### src/rtl/dec_scan.sv
// Registered binary-to-one-hot decoder with enable, load strobe and optional scan mode.
// Define DEC_SCAN_EN to build the self-running scan FSM; otherwise direct decode only.
module dec_scan #(
  parameter int unsigned SEL_W   = 2,
  parameter int unsigned DWELL_W = 4
) (
  input  logic                  clk_i,
  input  logic                  rst_i,
  input  logic                  en_i,
  input  logic                  load_i,
  input  logic [SEL_W-1:0]      sel_i,
  input  logic                  scan_start_i,
  input  logic [DWELL_W-1:0]    dwell_i,
  output logic [(2**SEL_W)-1:0] out_o,
  output logic                  busy_o,
  output logic                  done_o
);

  localparam int unsigned OUT_W = 2 ** SEL_W;
  localparam logic [0:0]  IDLE  = 1'b0;
`ifdef DEC_SCAN_EN
  localparam int unsigned IDX_W = SEL_W + 1;
  localparam logic [0:0]  SCAN  = 1'b1;
`endif

  logic [0:0]       state_q, state_d;
  logic [SEL_W-1:0] code_q, code_d;
  logic             vld_q, vld_d;
  logic [OUT_W-1:0] out_q, out_d;
  logic             busy_q, busy_d;
  logic             done_q, done_d;

`ifdef DEC_SCAN_EN
  // idx reaching OUT_W marks the closing cycle that emits done.
  logic [IDX_W-1:0]   idx_q, idx_d;
  logic [DWELL_W-1:0] cnt_q, cnt_d;
  logic [DWELL_W-1:0] dw_q, dw_d;
`else
  logic unused_scan_c;
  assign unused_scan_c = ^{scan_start_i, dwell_i};
`endif

  always_ff @(posedge clk_i) begin
    if (rst_i) begin
      state_q <= IDLE;
      code_q  <= '0;
      vld_q   <= 1'b0;
      out_q   <= '0;
      busy_q  <= 1'b0;
      done_q  <= 1'b0;
`ifdef DEC_SCAN_EN
      idx_q   <= '0;
      cnt_q   <= '0;
      dw_q    <= '0;
`endif
    end else begin
      state_q <= state_d;
      code_q  <= code_d;
      vld_q   <= vld_d;
      out_q   <= out_d;
      busy_q  <= busy_d;
      done_q  <= done_d;
`ifdef DEC_SCAN_EN
      idx_q   <= idx_d;
      cnt_q   <= cnt_d;
      dw_q    <= dw_d;
`endif
    end
  end

  always_comb begin
    state_d = state_q;
    code_d  = code_q;
    vld_d   = vld_q;
    out_d   = '0;
    busy_d  = 1'b0;
    done_d  = 1'b0;
`ifdef DEC_SCAN_EN
    idx_d   = idx_q;
    cnt_d   = cnt_q;
    dw_d    = dw_q;
`endif
    case (state_q)
      IDLE: begin
        // load has priority over scan_start
        if (load_i) begin
          code_d = sel_i;
          vld_d  = 1'b1;
        end
`ifdef DEC_SCAN_EN
        else if (scan_start_i) begin
          dw_d    = (dwell_i == '0) ? DWELL_W'(1) : dwell_i;
          idx_d   = '0;
          cnt_d   = '0;
          state_d = SCAN;
        end
`endif
        if (en_i && vld_d) out_d = OUT_W'(1) << code_d;
      end
`ifdef DEC_SCAN_EN
      SCAN: begin
        busy_d = 1'b1;
        if (en_i) begin
          if (idx_q == IDX_W'(OUT_W)) begin
            busy_d  = 1'b0;
            done_d  = 1'b1;
            state_d = IDLE;
            code_d  = '0;
            vld_d   = 1'b0;
            idx_d   = '0;
          end else begin
            out_d = OUT_W'(1) << idx_q[SEL_W-1:0];
            if (cnt_q == dw_q - DWELL_W'(1)) begin
              cnt_d = '0;
              idx_d = idx_q + IDX_W'(1);
            end else begin
              cnt_d = cnt_q + DWELL_W'(1);
            end
          end
        end
      end
`endif
      default: state_d = IDLE;
    endcase
  end

  assign out_o  = out_q;
  assign busy_o = busy_q;
  assign done_o = done_q;

endmodule

### config.mk
export PLATFORM = asap7
export DESIGN_NAME = dec_scan
export DESIGN_NICKNAME = d
export VERILOG_FILES = /design/src/rtl/dec_scan.sv
export SDC_FILE = /design/constraint.sdc
export NUM_CORES = 1
export LEC_CHECK = 0
export ABC_AREA = 1
export BUFFER_PORTS_ARGS = -buffer_cell BUFx2_ASAP7_75t_R
export CAP_MARGIN = 20
export CORE_AREA = 0.5 0.5 4.6 4.8
export CORNER = BC
export DETAILED_ROUTE_END_ITERATION = 8
export DIE_AREA = 0 0 5.1 5.3
export PLACE_DENSITY = 0.63
export SYNTH_ARGS = -nofsm -noshare
export SYNTH_HDL_FRONTEND = slang
export SYNTH_SLANG_ARGS = --single-unit
### constraint.sdc
# times in ps, capacitances in fF
create_clock -name clk_i -period 230 [get_ports clk_i]
set_input_delay 23 -clock clk_i [delete_from_list [all_inputs] [get_ports clk_i]]
set_output_delay 23 -clock clk_i [all_outputs]
set_load 1 [all_outputs]
### asap7_excerpts/config.mk
# Excerpt of asap7/config.mk
# The design's config.mk overrides what is set with ?=.
export DONT_USE_CELLS          = *x1p*_ASAP7* *xp*_ASAP7*
export DONT_USE_CELLS          += SDF* ICG*
export PLACE_DENSITY ?= 0.60
export MIN_ROUTING_LAYER       ?= M2
export MIN_CLK_ROUTING_LAYER   ?= M4
export MAX_ROUTING_LAYER       ?= M7
### asap7_excerpts/tech.lef
# Excerpt of asap7/lef/asap7_tech_1x_201209.lef
LAYER M2
  TYPE ROUTING ;
  DIRECTION HORIZONTAL ;
  WIDTH 0.018 ;
  PITCH 0.045 0.036 ;
END M2
LAYER M3
  TYPE ROUTING ;
  DIRECTION VERTICAL ;
  PITCH 0.036 ;
  WIDTH 0.018 ;
END M3
LAYER M4
  TYPE ROUTING ;
  DIRECTION HORIZONTAL ;
  PITCH 0.048 ;
  WIDTH 0.024 ;
END M4
LAYER M5
  TYPE ROUTING ;
  DIRECTION VERTICAL ;
  PITCH 0.048 ;
  WIDTH 0.024 ;
END M5
LAYER M6
  TYPE ROUTING ;
  DIRECTION HORIZONTAL ;
  PITCH 0.064 ;
  WIDTH 0.032 ;
END M6
LAYER M7
  TYPE ROUTING ;
  DIRECTION VERTICAL ;
  PITCH 0.064 ;
  WIDTH 0.032 ;
  TYPE ROUTING ;
  DIRECTION VERTICAL ;
END M7
# Excerpt of asap7/lef/asap7sc7p5t_28_R_1x_220121a.lef
SITE asap7sc7p5t
  CLASS CORE ;
  SIZE 0.054 BY 0.270 ;
END asap7sc7p5t
### asap7_excerpts/setRC.tcl
# Excerpt of asap7/setRC.tcl
# Resistance in kohm and capacitance in fF, per um of wire. Final timing uses extracted values instead.
set_layer_rc -layer M2 -resistance 4.62311E-02 -capacitance 1.84542E-01
set_layer_rc -layer M3 -resistance 3.63251E-02 -capacitance 1.53955E-01
set_layer_rc -layer M4 -resistance 2.03083E-02 -capacitance 1.89434E-01
set_layer_rc -layer M5 -resistance 1.93005E-02 -capacitance 1.71593E-01
set_layer_rc -layer M6 -resistance 1.18619E-02 -capacitance 1.76146E-01
set_layer_rc -layer M7 -resistance 1.25311E-02 -capacitance 1.47030E-01
set_wire_rc -signal -resistance 3.23151E-02 -capacitance 1.73323E-01
set_wire_rc -clock -resistance 5.13971E-02 -capacitance 1.44549E-01
### asap7_excerpts/cells.lib
/* An excerpt, not the whole library; the values are those that the flow read. It holds, for a
   selection of cell families, the type with the most instances after synthesis of run 1. Some cells
   of the worst setup path after synthesis of run 1 are included. Some of that path's arcs have
   their delay table, with only the index points near the path's slews and loads. Units and nominal
   conditions, the same in each file, are given once. Other cells, attributes and tables are
   omitted. */
/* asap7/lib/NLDM/asap7sc7p5t_INVBUF_RVT_FF_nldm_220122.lib.gz */
library (asap7sc7p5t_INVBUF_RVT_FF_nldm_211120) {
  delay_model : table_lookup;
  capacitive_load_unit (1,ff);
  leakage_power_unit : "1pW";
  time_unit : "1ps";
  voltage_unit : "1V";
  input_threshold_pct_fall : 50;
  input_threshold_pct_rise : 50;
  nom_temperature : 0;
  nom_voltage : 0.77;
  output_threshold_pct_fall : 50;
  output_threshold_pct_rise : 50;
  slew_lower_threshold_pct_fall : 10;
  slew_lower_threshold_pct_rise : 10;
  slew_upper_threshold_pct_fall : 90;
  slew_upper_threshold_pct_rise : 90;
  operating_conditions (PVT_0P77V_0C) {
    process : 1;
    temperature : 0;
    voltage : 0.77;
  }
  lu_table_template (delay_template_7x7_x1) {
    variable_1 : input_net_transition;
    variable_2 : total_output_net_capacitance;
  }
  cell (BUFx2_ASAP7_75t_R) {
    area : 0.0729;
    leakage_power () {
      value : 86.9786;
    }
    pin (Y) {
      direction : output;
      function : "A";
    }
    pin (A) {
      direction : input;
      capacitance : 0.577042;
      rise_capacitance : 0.577042;
      fall_capacitance : 0.576706;
    }
  }
  cell (INVx1_ASAP7_75t_R) {
    area : 0.04374;
    leakage_power () {
      value : 32.6162;
    }
    pin (Y) {
      direction : output;
      function : "!A";
      timing () {
        related_pin : "A";
        timing_sense : negative_unate;
        timing_type : combinational;
        cell_rise (delay_template_7x7_x1) {
          index_1 ("5, 10, 20");
          index_2 ("0.72, 1.44");
          values ( \
            "5.14806, 7.10554", \
            "6.61307, 8.77241", \
            "8.68634, 11.5546" \
          );
        }
      }
    }
    pin (A) {
      direction : input;
      capacitance : 0.683716;
      rise_capacitance : 0.683678;
      fall_capacitance : 0.683716;
    }
  }
}
/* asap7/lib/NLDM/asap7sc7p5t_SIMPLE_RVT_FF_nldm_211120.lib.gz */
library (asap7sc7p5t_SIMPLE_RVT_FF_nldm_250407) {
  lu_table_template (delay_template_7x7) {
    variable_1 : input_net_transition;
    variable_2 : total_output_net_capacitance;
  }
  cell (NAND2x1_ASAP7_75t_R) {
    area : 0.08748;
    cell_leakage_power : 73.0228;
    leakage_power () {
      value : 73.0228;
    }
    pin (Y) {
      direction : output;
      function : "(!A) + (!B)";
    }
    pin (A) {
      direction : input;
      capacitance : 1.07898;
      rise_capacitance : 1.07898;
      fall_capacitance : 1.04531;
    }
    pin (B) {
      direction : input;
      capacitance : 1.08055;
      rise_capacitance : 1.07894;
      fall_capacitance : 1.08055;
    }
  }
  cell (NAND2x2_ASAP7_75t_R) {
    area : 0.1458;
    pin (Y) {
      direction : output;
      function : "(!A) + (!B)";
      timing () {
        related_pin : "B";
        timing_sense : negative_unate;
        timing_type : combinational;
        cell_fall (delay_template_7x7) {
          index_1 ("5, 10, 20");
          index_2 ("1.44, 2.88");
          values ( \
            "5.19586, 6.74077", \
            "6.33679, 8.18775", \
            "7.66387, 10.1078" \
          );
        }
      }
    }
    pin (A) {
      direction : input;
      capacitance : 2.09909;
      rise_capacitance : 2.09909;
      fall_capacitance : 2.03619;
    }
    pin (B) {
      direction : input;
      capacitance : 2.22176;
      rise_capacitance : 2.21795;
      fall_capacitance : 2.22176;
    }
  }
  cell (NOR2x1_ASAP7_75t_R) {
    area : 0.08748;
    cell_leakage_power : 45.8729;
    leakage_power () {
      value : 45.8729;
    }
    pin (Y) {
      direction : output;
      function : "(!A * !B)";
      timing () {
        related_pin : "B";
        timing_sense : negative_unate;
        timing_type : combinational;
        cell_rise (delay_template_7x7) {
          index_1 ("10, 20, 40");
          index_2 ("0.72, 1.44, 2.88, 5.76");
          values ( \
            "7.35075, 9.4301, 13.2457, 20.7021", \
            "9.11875, 11.9025, 16.3684, 23.8618", \
            "11.4874, 15.1058, 20.9371, 30.0901" \
          );
        }
        cell_fall (delay_template_7x7) {
          index_1 ("10, 20, 40");
          index_2 ("0.72, 1.44, 2.88, 5.76");
          values ( \
            "7.09374, 9.07232, 12.5792, 19.3799", \
            "8.81029, 11.4265, 15.6103, 22.5113", \
            "11.1162, 14.5169, 20.0074, 28.5541" \
          );
        }
      }
    }
    pin (A) {
      direction : input;
      capacitance : 1.08944;
      rise_capacitance : 1.05275;
      fall_capacitance : 1.08944;
    }
    pin (B) {
      direction : input;
      capacitance : 1.10419;
      rise_capacitance : 1.10419;
      fall_capacitance : 1.10223;
    }
  }
}
/* asap7/lib/NLDM/asap7sc7p5t_SEQ_RVT_FF_nldm_220123.lib */
library (asap7sc7p5t_SEQ_RVT_FF_nldm_220123) {
  lu_table_template (delay_template_7x7) {
    variable_1 : input_net_transition;
    variable_2 : total_output_net_capacitance;
  }
  cell (DFFHQNx1_ASAP7_75t_R) {
    area : 0.2916;
    leakage_power () {
      value : 150.698;
    }
    pin (QN) {
      direction : output;
      function : "IQN";
      timing () {
        related_pin : "CLK";
        timing_sense : non_unate;
        timing_type : rising_edge;
        cell_fall (delay_template_7x7) {
          index_1 ("5, 10, 20");
          index_2 ("0.72, 1.44, 2.88");
          values ( \
            "32.221, 35.789, 41.5655", \
            "33.746, 37.3171, 43.095", \
            "36.461, 40.0331, 45.8049" \
          );
        }
      }
    }
    pin (CLK) {
      direction : input;
      capacitance : 0.52201;
      rise_capacitance : 0.517449;
      fall_capacitance : 0.52201;
    }
    pin (D) {
      direction : input;
      capacitance : 0.62135;
      rise_capacitance : 0.62135;
      fall_capacitance : 0.619256;
    }
    ff (IQN,IQNN) {
      clocked_on : "CLK";
      next_state : "!D";
    }
  }
}
# Cells and area after synthesis of run 1, for the excerpt's cell types
[synth_cell_usage] lib_cell="NOR2x1" count=11 area_um2=0.962
[synth_cell_usage] lib_cell="INVx1" count=8 area_um2=0.350
[synth_cell_usage] lib_cell="DFFHQNx1" count=7 area_um2=2.041
[synth_cell_usage] lib_cell="NAND2x1" count=4 area_um2=0.350
[synth_cell_usage] lib_cell="BUFx2" count=2 area_um2=0.146
[synth_cell_usage] lib_cell="NAND2x2" count=1 area_um2=0.146
[synth_cell_usage] lib_cell="other types (7)" count=8 area_um2=1.006
[synth_cell_usage] lib_cell="all cells" count=41 area_um2=5.001

# Cell delays on the worst setup path before layout of run 1
# Ideal clock, no wire load.
[synth_path_start] path_kind="register to register" launch_clk_at_ps=0.0
[synth_arcs] lib_cell="DFFHQNx1" pins="CLK -> QN" edge_in_out="rise -> fall" input_slew_ps=0.0 fanout=2 load_cap_fF=1.73 arc_delay_ps=35.4 out_arrival_ps=35.4
[synth_arcs] lib_cell="INVx1" pins="A -> Y" edge_in_out="fall -> rise" input_slew_ps=18.8 fanout=1 load_cap_fF=1.10 arc_delay_ps=9.9 out_arrival_ps=45.3
[synth_arcs] lib_cell="NOR2x1" pins="B -> Y" edge_in_out="rise -> fall" input_slew_ps=11.9 fanout=2 load_cap_fF=2.20 arc_delay_ps=11.4 out_arrival_ps=56.8
[synth_arcs] lib_cell="NOR2x1" pins="B -> Y" edge_in_out="fall -> rise" input_slew_ps=15.9 fanout=1 load_cap_fF=2.22 arc_delay_ps=13.1 out_arrival_ps=69.9
[synth_arcs] lib_cell="NAND2x2" pins="B -> Y" edge_in_out="rise -> fall" input_slew_ps=18.1 fanout=2 load_cap_fF=2.20 arc_delay_ps=8.6 out_arrival_ps=78.6
[synth_arcs] lib_cell="NOR2x1" pins="B -> Y" edge_in_out="fall -> rise" input_slew_ps=11.0 fanout=1 load_cap_fF=0.62 arc_delay_ps=7.2 out_arrival_ps=85.8
[synth_path_end] arrival_ps=85.8 required_ps=214.6 setup_slack_ps=128.8

==> key figures, run 1 <==
Yosys
  – #FFs+latches synth: 7
  – Area of the mapped netlist: 5.00 um^2
  – Synth unique cells: 13
  – Post-synth top area cell: DFFHQNx1
  – Sequential element share of the synthesized area: 40.8%
  – Post-Synthesis Cells: 41
  – Area contributors post-synth: DFFHQNx1 41%, NOR2x1 19%, INVx1 7.0%
  – Yosys warns: 1
  – Mean Syn Cell Area: 0.122 um^2
  – Synth top area share: 40.8%

Timing
  – Max Transition Viols Final: 0
  – Final Worst Setup Slack: 125 ps
  – Min Clock Period, post-route: 105 ps
  – Final hold vios: 0
  – Max_slew headroom: 91.0%
  – Highest clock rate: 9530 MHz
  – Final clock skew: 1.34 ps
  – Worst-Margin Slew: 28.9 ps
  – Unrepaired setup endpoints after global routing: false
  – Count of final setup violators: 0
  – Setup Total Neg Slack: 0 ps
  – Fin crit share: 45.6%

Hold path
  – HP Class: in -> reg

CTS
  – CTS Buf Count: 3
  – CTS tree: built
  – Sink Count: 7
  – Clock buffer depth: 2
  – Hold buffer count at CTS: 0
  – Setup Buffers After CTS: 0
  – Post-cts repair resize count: 0
  – Clk pin slew, worst setup/hold paths: 11 ps
  – Root Driver: BUFx2
  – CTS HTree Levels: 1
  – Clock Latency Late Sink: 27 ps

Critical path
  – Crit Path Max Fanout: 1
  – Crit Path Category: reg -> out
  – Bufs and invs on worst path: 2
  – WP data arrival: 82 ps
  – R2R Setup Slk: 128 ps
  – Top delay family on crit path: flip-flops
  – Slowest-stage cell, CP: DFFHQNx1
  – Crit path to: out_o[1]
  – Length in cells of the worst reg-to-reg path: 5
  – R2R Path Start: vld_q
  – Crit Reg-Reg Endpoint: out_o[1]
  – Cell-by-cell trace of the critical path: INVx1, BUFx2
  – Worst setup EP type: output pin
  – WP data required: 207 ps
  – CP peak stage delay: 36 ps
  – Worst Setup Start Kind: flop
  – CP startpoint: out_o[1]
  – Instance count on the critical path: 2

Finish
  – Commonest non-fill, non-tap cell in the layout: BUFx2
  – Most frequent cells in the layout: 13 x BUFx2, 11 x NOR2x1, 8 x INVx1
  – Post-Layout Cell Count: 82
  – Layout fillers: 95
  – # diodes: 0
  – Final #Nets: 64
  – Layout Utilization: 40.1%
  – Area Overhead vs Synth: 31.5%
  – Share of cells above drive strength 1: 32.7%

Detailed routing
  – WL M4: 7 um
  – Top sig layer: M5
  – DR WL M3: 21 um
  – Initial DRC count: 1
  – Wire length on M2: 18 um
  – Vias/cell: 3.48
  – Vias: 285
  – DR WL/cell: 0.610 um
  – TritonRoute pass-1 iters: 2
  – Remaining DRCs: 0
  – Final wirelength: 50 um
  – Post-DRT Antenna Nets: 0

Floorplanning
  – Row count: 15
  – Die Ht: 5.30 um
  – Core area: 16.4 um^2
  – Initial Util: 30.5%
  – Die X: 5.10 um
  – Die Outline Area: 27.0 um^2
  – Top Ports: 17

Global routing
  – Vias in the first global route: 284
  – Gr ovfl total: 0
  – First-pass GRT wire length: 93 um
  – GRT Util Overall: 3.14%
  – Pin count of the biggest net entering global routing: 9

Power and ir drop
  – LEAKAGE: 3.38 nW
  – Peak supply drop: 2.99 mV
  – Power density over the cells: 15800 nW/um^2

Status
  – Status: finished clean

Place
  – Placement Setup Slack: 119 ps
  – Placed Cells: 78
  – GP Congestion: 0.472
  – IO Port Bufs: 9
  – Dpl hpwl: 46.3 um

Job
  – Max-cap violations: 0
## power breakdown
| group | internal [mW] | switching [mW] |
|---|---|---|
| sequential | 0.0482 | 0.000981 |
| combinational | 0.00596 | 0.00938 |
| clock | 0.0229 | 0.0165 |
## flip-flops by register name (all words and copies together), names as in the netlist
signal	count
code_q	2
vld_q	1
out_o	4
## how the worst min path moves through the flow
stage | to | startpoint | slack (ps) | cells after the start
2_1_floorplan | code_q[0] | rst_i | 19 | 1
3_3_place_gp | vld_q | rst_i | 39 | 2
3_5_place_dp | code_q[1] | rst_i | 39 | 2
4_1_cts | vld_q | rst_i | 9 | 2
5_1_grt | vld_q | rst_i | 9 | 2
6_report | vld_q | rst_i | 10 | 2
## cells by family (layout without fill, tap and decap cells)
kind of cell,after synthesis,after routing,synth area share (%)
other,1,2,0.875
buffers and inverters,11,21,12.8
AOI/OAI and AO/OA,1,1,2.33
and+or+nand+nor,21,21,43.1
DFF,7,7,40.8
## synthesized netlist by cell type
cell	number
TIELOx1	1
BUFx6f	1
BUFx2	2
INVx1	8
NAND2x2	1
OAI21x1	1
NOR2x1	11
DFFHQNx1	7
AND2x4	1
NAND2x1	4
AND2x2	1
NOR3x1	2
NOR2x2	1
## stage by stage
stage	cell area, um^2	hold slack, ps	power, mW
2_1_floorplan	5.04	19.4	0.0633
3_3_place_gp	6.28	39.3	0.0658
3_5_place_dp	6.28	39.3	0.0659
4_1_cts	6.58	9.03	0.105
5_1_grt	6.58	8.52	0.107
6_report	6.58	9.50	0.104
## final cells by class
type | instances | area (um^2) | area share (%)
multi-input cells | 22 | 2.27 | 34.6
well taps | 30 | 0.875 | 13.3
tie cells | 2 | 0.0875 | 1.33
clock buffers | 4 | 0.292 | 4.43
inverters | 8 | 0.350 | 5.32
repair buffers | 9 | 0.656 | 9.98
flip-flops and latches | 7 | 2.04 | 31.0
## worst register-to-register path, stage delays in order (launching register included)
cell,delay [ps]
DFFHQNx1,39
INVx1,10
NOR2x1,12
NOR2x1,15
NAND2x2,9
NOR2x1,8
## layer usage
layer  track usage, %  up-vias
M1                  -      133
M2               5.38      129
M3               5.39       15
M4               3.72        8
M5               1.33        0
M6                  0        0
M7                  0        -
Power figures use the tool's default switching activity.
==> inputs of run 2 (changes only) <==
==> constraint.sdc (replaced) <==
# times in ps, capacitances in fF
create_clock -name clk_i -period 107 [get_ports clk_i]
set_input_delay 10.7 -clock clk_i [delete_from_list [all_inputs] [get_ports clk_i]]
set_output_delay 10.7 -clock clk_i [all_outputs]
set_load 1 [all_outputs]
==> key figures, run 2 (synthesis gave the netlist of run 1 again) <==
Critical path
  – Length in cells of the worst reg-to-reg path: 5 (unchanged)
  – Worst Setup Start Kind: flop
  – CP dominant cell by count: NOR2x1
  – CP peak stage delay: 40 ps (+4 ps)
  – R2R Setup Slk: 8 ps (-120 ps)
  – WP data arrival: 121 ps (+39 ps)
  – Crit Reg-Reg Endpoint: out_o[1]
  – Crit Path Category: reg -> reg
  – Slowest-stage cell, CP: DFFHQNx1
  – Crit Path Max Fanout: 2 (+1)
  – R2R Path Start: vld_q
  – Worst setup EP type: flop
  – Cell-by-cell trace of the critical path: INVx1, NOR2x1, NOR2x1, NAND2x2, NOR2x1
  – WP data required: 129 ps (-78 ps)

CTS
  – Sink Count: 7 (unchanged)
  – Clock buffer depth: 2 (unchanged)
  – CTS Buf Count: 3 (unchanged)
  – Clk pin slew, worst setup/hold paths: 13 ps (+2 ps)
  – Clock Latency Late Sink: 28 ps (about the same)
  – Root Driver: BUFx2
  – CTS HTree Levels: 1 (unchanged)
  – Setup Buffers After CTS: 0 (unchanged)
  – CTS tree: built
  – Hold buffer count at CTS: 1 (+1)
  – Post-cts repair resize count: 0 (unchanged)

Floorplanning
  – Core area: 16.4 um^2 (unchanged)
  – Row count: 15 (unchanged)
  – Die Outline Area: 27.0 um^2 (unchanged)
  – Initial Util: 30.5% (unchanged)
  – Die X: 5.10 um (unchanged)
  – Die Ht: 5.30 um (unchanged)
  – Top Ports: 17 (unchanged)

Finish
  – Max reg flops: 4 (unchanged)
  – Share of cells above drive strength 1: 35.2% (+2.5 points)
  – Area Overhead vs Synth: 37.9%
  – Layout fillers: 92 (-3.2%)
  – Post-Layout Cell Count: 84 (+2.4%)
  – Final #Nets: 66 (+3.1%)
  – Layout Utilization: 42.0% (+2.0 points)
  – # diodes: 0 (unchanged)
  – Most frequent cells in the layout: 13 x BUFx2, 11 x NOR2x1, 8 x INVx1
  – Commonest non-fill, non-tap cell in the layout: BUFx2

Hold path
  – Hold depth: 4 (+2)
  – HP Class: in -> reg
  – Worst Hold Launch: sel_i[0]
  – Hold path endpoint: out_o[0]

Global routing
  – GRT Util Overall: 3.40% (+0.26 points)
  – Vias in the first global route: 261 (-8.1%)
  – Gr ovfl total: 0 (unchanged)
  – Pin count of the biggest net entering global routing: 9 (unchanged)
  – First-pass GRT wire length: 98 um (+5.4%)

Detailed routing
  – Initial DRC count: 0 (-1)
  – DR WL/cell: 0.667 um (+9.3%)
  – Vias: 296 (+3.9%)
  – Remaining DRCs: 0 (unchanged)
  – Vias/cell: 3.52 (+1.4%)
  – Final wirelength: 56 um (+12%)
  – Post-DRT Antenna Nets: 0 (unchanged)
  – TritonRoute pass-1 iters: 1 (-1)

Place
  – Dpl hpwl: 46.7 um (+0.86%)
  – Placed Cells: 79 (+1.3%)
  – IO Port Bufs: 9 (unchanged)
  – GP Congestion: 0.472 (unchanged)

Power and ir drop
  – Peak supply drop: 9.12 mV (+210%)
  – Power density over the cells: 41100 nW/um^2 (+160%)
  – Psw: 65.5 uW (+140%)
  – Design Power: 283 uW (+170%)
  – LEAKAGE: 3.67 nW (+8.6%)
  – Clk network pwr share: 50.3% (+12 points)
  – Sw Ratio: 23.1% (-2.7 points)
  – Sequential share of power: 37.2% (-10 points)
  – P_int: 218 uW (+180%)
  – Combinational Power Share: 12.5% (-2.3 points)

Timing
  – Count of final setup violators: 0 (unchanged)
  – Worst-Margin Slew: 29.8 ps (+0.879 ps)
  – Fin crit share: 92.4%
  – Max_slew headroom: 90.7% (-0.27 points)
  – Setup Total Neg Slack: 0 ps (unchanged)
  – Unrepaired setup endpoints after global routing: false
  – Final hold vios: 0 (unchanged)
  – Final clock skew: 0.806 ps (-0.536 ps)
  – Highest clock rate: 10100 MHz
  – Max Transition Viols Final: 0 (unchanged)
  – Min Clock Period, post-route: 98.9 ps

Status
  – Status: finished clean

Job
  – Max-cap violations: 0 (unchanged)
==> run 2: cell types whose count changed in the layout (fill, tap and decap cells not counted), sizes merged <==
cell,before,now
BUF,13,15
==> run 2: power groups by stage <==
stage	Sequential, mW	Clock [mW]	Combinational [mW]
3_3_place_gp	0.108	0	0.0346
6_report	0.105	0.142	0.0354
3_5_place_dp	0.108	0	0.0347
5_1_grt	0.106	0.148	0.0372
2_1_floorplan	0.108	0	0.0278
4_1_cts	0.105	0.144	0.0356
==> run 2: worst max-delay path by stage <==
| stage | cells past startpoint | from | endpoint |
|---|---|---|---|
| floorplan | 5 | vld_q | out_o[1] |
| detailed placement | 5 | vld_q | out_o[0] |
| finish | 5 | vld_q | out_o[1] |
| CTS | 5 | vld_q | out_o[1] |
| global placement | 5 | vld_q | out_o[1] |
| global route | 5 | vld_q | out_o[1] |
==> run 2: worst max-delay path: cells and delay by family (launching register included) <==
family                 cells  cell delay [ps]
flip-flops                 1               40
AND/OR/NAND/NOR            4               42
buffers and inverters      1               11
==> run 2: cell type report <==
| class | instances | area (um^2) | share of cell area, % |
|---|---|---|---|
| Clock buffer | 4 | 0.452 | 6.55 |
| Inverter | 8 | 0.350 | 5.07 |
| Multi-Input combinational cell | 22 | 2.27 | 33.0 |
| Sequential cell | 7 | 2.04 | 29.6 |
| Tap cell | 30 | 0.875 | 12.7 |
| Tie cell | 2 | 0.0875 | 1.27 |
| Timing Repair Buffer | 11 | 0.816 | 11.8 |
==> run 2: metrics by stage <==
stage          setup WS (ps)  hold WS [ps]  cell area, um^2
2_1_floorplan           5.78          7.10             5.04
3_3_place_gp            3.97          27.3             6.37
3_5_place_dp            3.08          27.4             6.37
4_1_cts                 7.70          2.14             6.90
5_1_grt                 1.34          2.19             6.90
6_report                8.10          2.29             6.90
==> run 2: layer usage <==
layer | routed length (um) | track usage [%]
M2 | 22 | 6.49
M3 | 22 | 5.02
M4 | 6 | 3.19
M5 | 5 | 2.66
M6 | 0 | 0
M7 | 0 | 0
==> inputs of run 3 (changes only) <==
--- a/config.mk
+++ b/config.mk
@@ -12,7 +12,7 @@
 export CORNER = BC
 export DETAILED_ROUTE_END_ITERATION = 8
 export DIE_AREA = 0 0 5.1 5.3
-export PLACE_DENSITY = 0.63
+export PLACE_DENSITY = 0.6
 export SYNTH_ARGS = -nofsm -noshare
 export SYNTH_HDL_FRONTEND = slang
 export SYNTH_SLANG_ARGS = --single-unit
==> key figures, run 3 (synthesis gave the netlist of run 1 again) <==
Status
  – Status: finished clean

Finish
  – Final Cell Area: 6.74 um^2 (-2.3%)
  – Final #Nets: 66 (unchanged)
  – Area Overhead vs Synth: 34.7%
  – Layout fillers: 90 (-2.2%)
  – # diodes: 0 (unchanged)
  – Max reg flops: 4 (unchanged)
  – Most frequent cells in the layout: 14 x BUFx2, 11 x NOR2x1, 8 x INVx1
  – Commonest non-fill, non-tap cell in the layout: BUFx2
  – Share of cells above drive strength 1: 35.2% (unchanged)

Floorplanning
  – Core area: 16.4 um^2 (unchanged)
  – Initial Util: 30.5% (unchanged)
  – Die Outline Area: 27.0 um^2 (unchanged)
  – Die Ht: 5.30 um (unchanged)
  – Top Ports: 17 (unchanged)
  – Die X: 5.10 um (unchanged)
  – Row count: 15 (unchanged)

Critical path
  – WP data arrival: 118 ps (-3 ps)
  – WP data required: 126 ps (-3 ps)
  – Crit Path Max Fanout: 2 (unchanged)
  – Worst Setup Start Kind: flop
  – Worst setup EP type: flop
  – Crit Path Category: reg -> reg

CTS
  – Root Driver: BUFx2
  – CTS Buf Count: 3 (unchanged)
  – CTS HTree Levels: 1 (unchanged)
  – Clk pin slew, worst setup/hold paths: 11 ps (-2 ps)
  – Setup Buffers After CTS: 0 (unchanged)
  – Clock Latency Late Sink: 27 ps (about the same)
  – Clock buffer depth: 2 (unchanged)
  – CTS tree: built
  – Sink Count: 7 (unchanged)

Timing
  – Max Transition Viols Final: 0 (unchanged)
  – Min Clock Period, post-route: 99.8 ps (+0.867 ps)
  – Fin crit share: 93.2% (+0.81 points)
  – Setup Total Neg Slack: 0 ps (unchanged)
  – Final Worst Setup Slack: 7.23 ps (-0.867 ps)
  – Count of final setup violators: 0 (unchanged)
  – Worst-Margin Slew: 29.2 ps (-0.595 ps)
  – Unrepaired setup endpoints after global routing: false
  – Final clock skew: 1.47 ps (+0.666 ps)
  – Max_slew headroom: 90.9% (+0.19 points)
  – Final hold vios: 0 (unchanged)
  – Highest clock rate: 10000 MHz (-0.87%)

Place
  – GP Congestion: 0.472 (unchanged)
  – Dpl hpwl: 45.5 um (-2.6%)
  – IO Port Bufs: 9 (unchanged)
  – Placement Cell Area: 6.37 um^2 (unchanged)
  – Placement Setup Slack: 3.24 ps (+0.157 ps)

Global routing
  – M3 usage: 5.88% (+0.86 points)
  – First-pass GRT wire length: 102 um (+4.1%)
  – Gr ovfl total: 0 (unchanged)
  – M4 GRT Util: 3.36% (+0.18 points)
  – Pin count of the biggest net entering global routing: 9 (unchanged)
  – M2 Resource Use GR: 6.02% (-0.48 points)
  – GRT Util Overall: 3.31% (-0.088 points)
  – Global route hottest layer: M2
  – Vias in the first global route: 294 (+13%)

Hold path
  – HP Class: in -> reg

Detailed routing
  – DR WL/cell: 0.655 um (-1.8%)
  – Final wirelength: 55 um (-1.8%)
  – Post-DRT Antenna Nets: 0 (unchanged)
  – Initial DRC count: 0 (unchanged)
  – Vias: 281 (-5.1%)
  – Remaining DRCs: 0 (unchanged)
  – TritonRoute pass-1 iters: 1 (unchanged)
  – Vias/cell: 3.35 (-5.1%)

Power and ir drop
  – Peak supply drop: 6.77 mV (-26%)
  – Design Power: 226 uW (-20%)
  – Power density over the cells: 33600 nW/um^2 (-18%)
  – LEAKAGE: 3.49 nW (-5.0%)

Job
  – Max-cap violations: 0 (unchanged)
## run 3: power by group
part | internal, mW | switching, mW
clock | 0.0492 | 0.0358
combinational | 0.0146 | 0.0208
sequential | 0.104 | 0.00210
## run 3: layout make-up
type	instances	area, um^2	area share, %
clock buffer	4	0.292	4.33
inverter	8	0.350	5.19
multi-input combinational	22	2.27	33.8
sequential	7	2.04	30.3
tap	30	0.875	13.0
tie	2	0.0875	1.30
timing repair buffer	11	0.816	12.1
## run 3: worst paths after layout
| check | start | to | slack (ps) | depth (start not counted) |
|---|---|---|---|---|
| hold / removal | sel_i[0] | out_o[0] | 4 | 4 |
| setup / recovery | vld_q | out_o[0] | 7 | 5 |
| hold reg to reg | code_q[0] | out_o[0] | 51 | 2 |
| setup reg to reg | vld_q | out_o[0] | 7 | 5 |
## run 3: critical path, stage by stage, from the launching register on
cell and delay [ps]:
DFFHQNx1 39, INVx1 10, NOR2x1 11, NOR2x1 14, NAND2x2 9, NOR2x1 8
## run 3: per-layer routing
metal | share of wire (%) | vias to the layer above | wire length [um]
M1 | - | 137 | -
M2 | 36 | 120 | 20
M3 | 47 | 19 | 26
M4 | 13 | 5 | 7
M5 | 1.8 | 0 | 1
M6 | 0 | 0 | 0
M7 | 0 | - | 0
## run 3: through the flow
step / util (%) / hold WS, ps / instances
floorplan: - / 7.10 / 42
global placement: 38.8 / 27.3 / 79
detailed placement: 38.8 / 27.2 / 79
CTS: 41.1 / 4.34 / 84
global route: 41.1 / 4.86 / 84
finish: 41.1 / 4.42 / 84
## run 3: timing repair
item                      CTS  global route
hold endpoints to repair    3             0
hold buffers                1             0
gates resized for setup     0             0
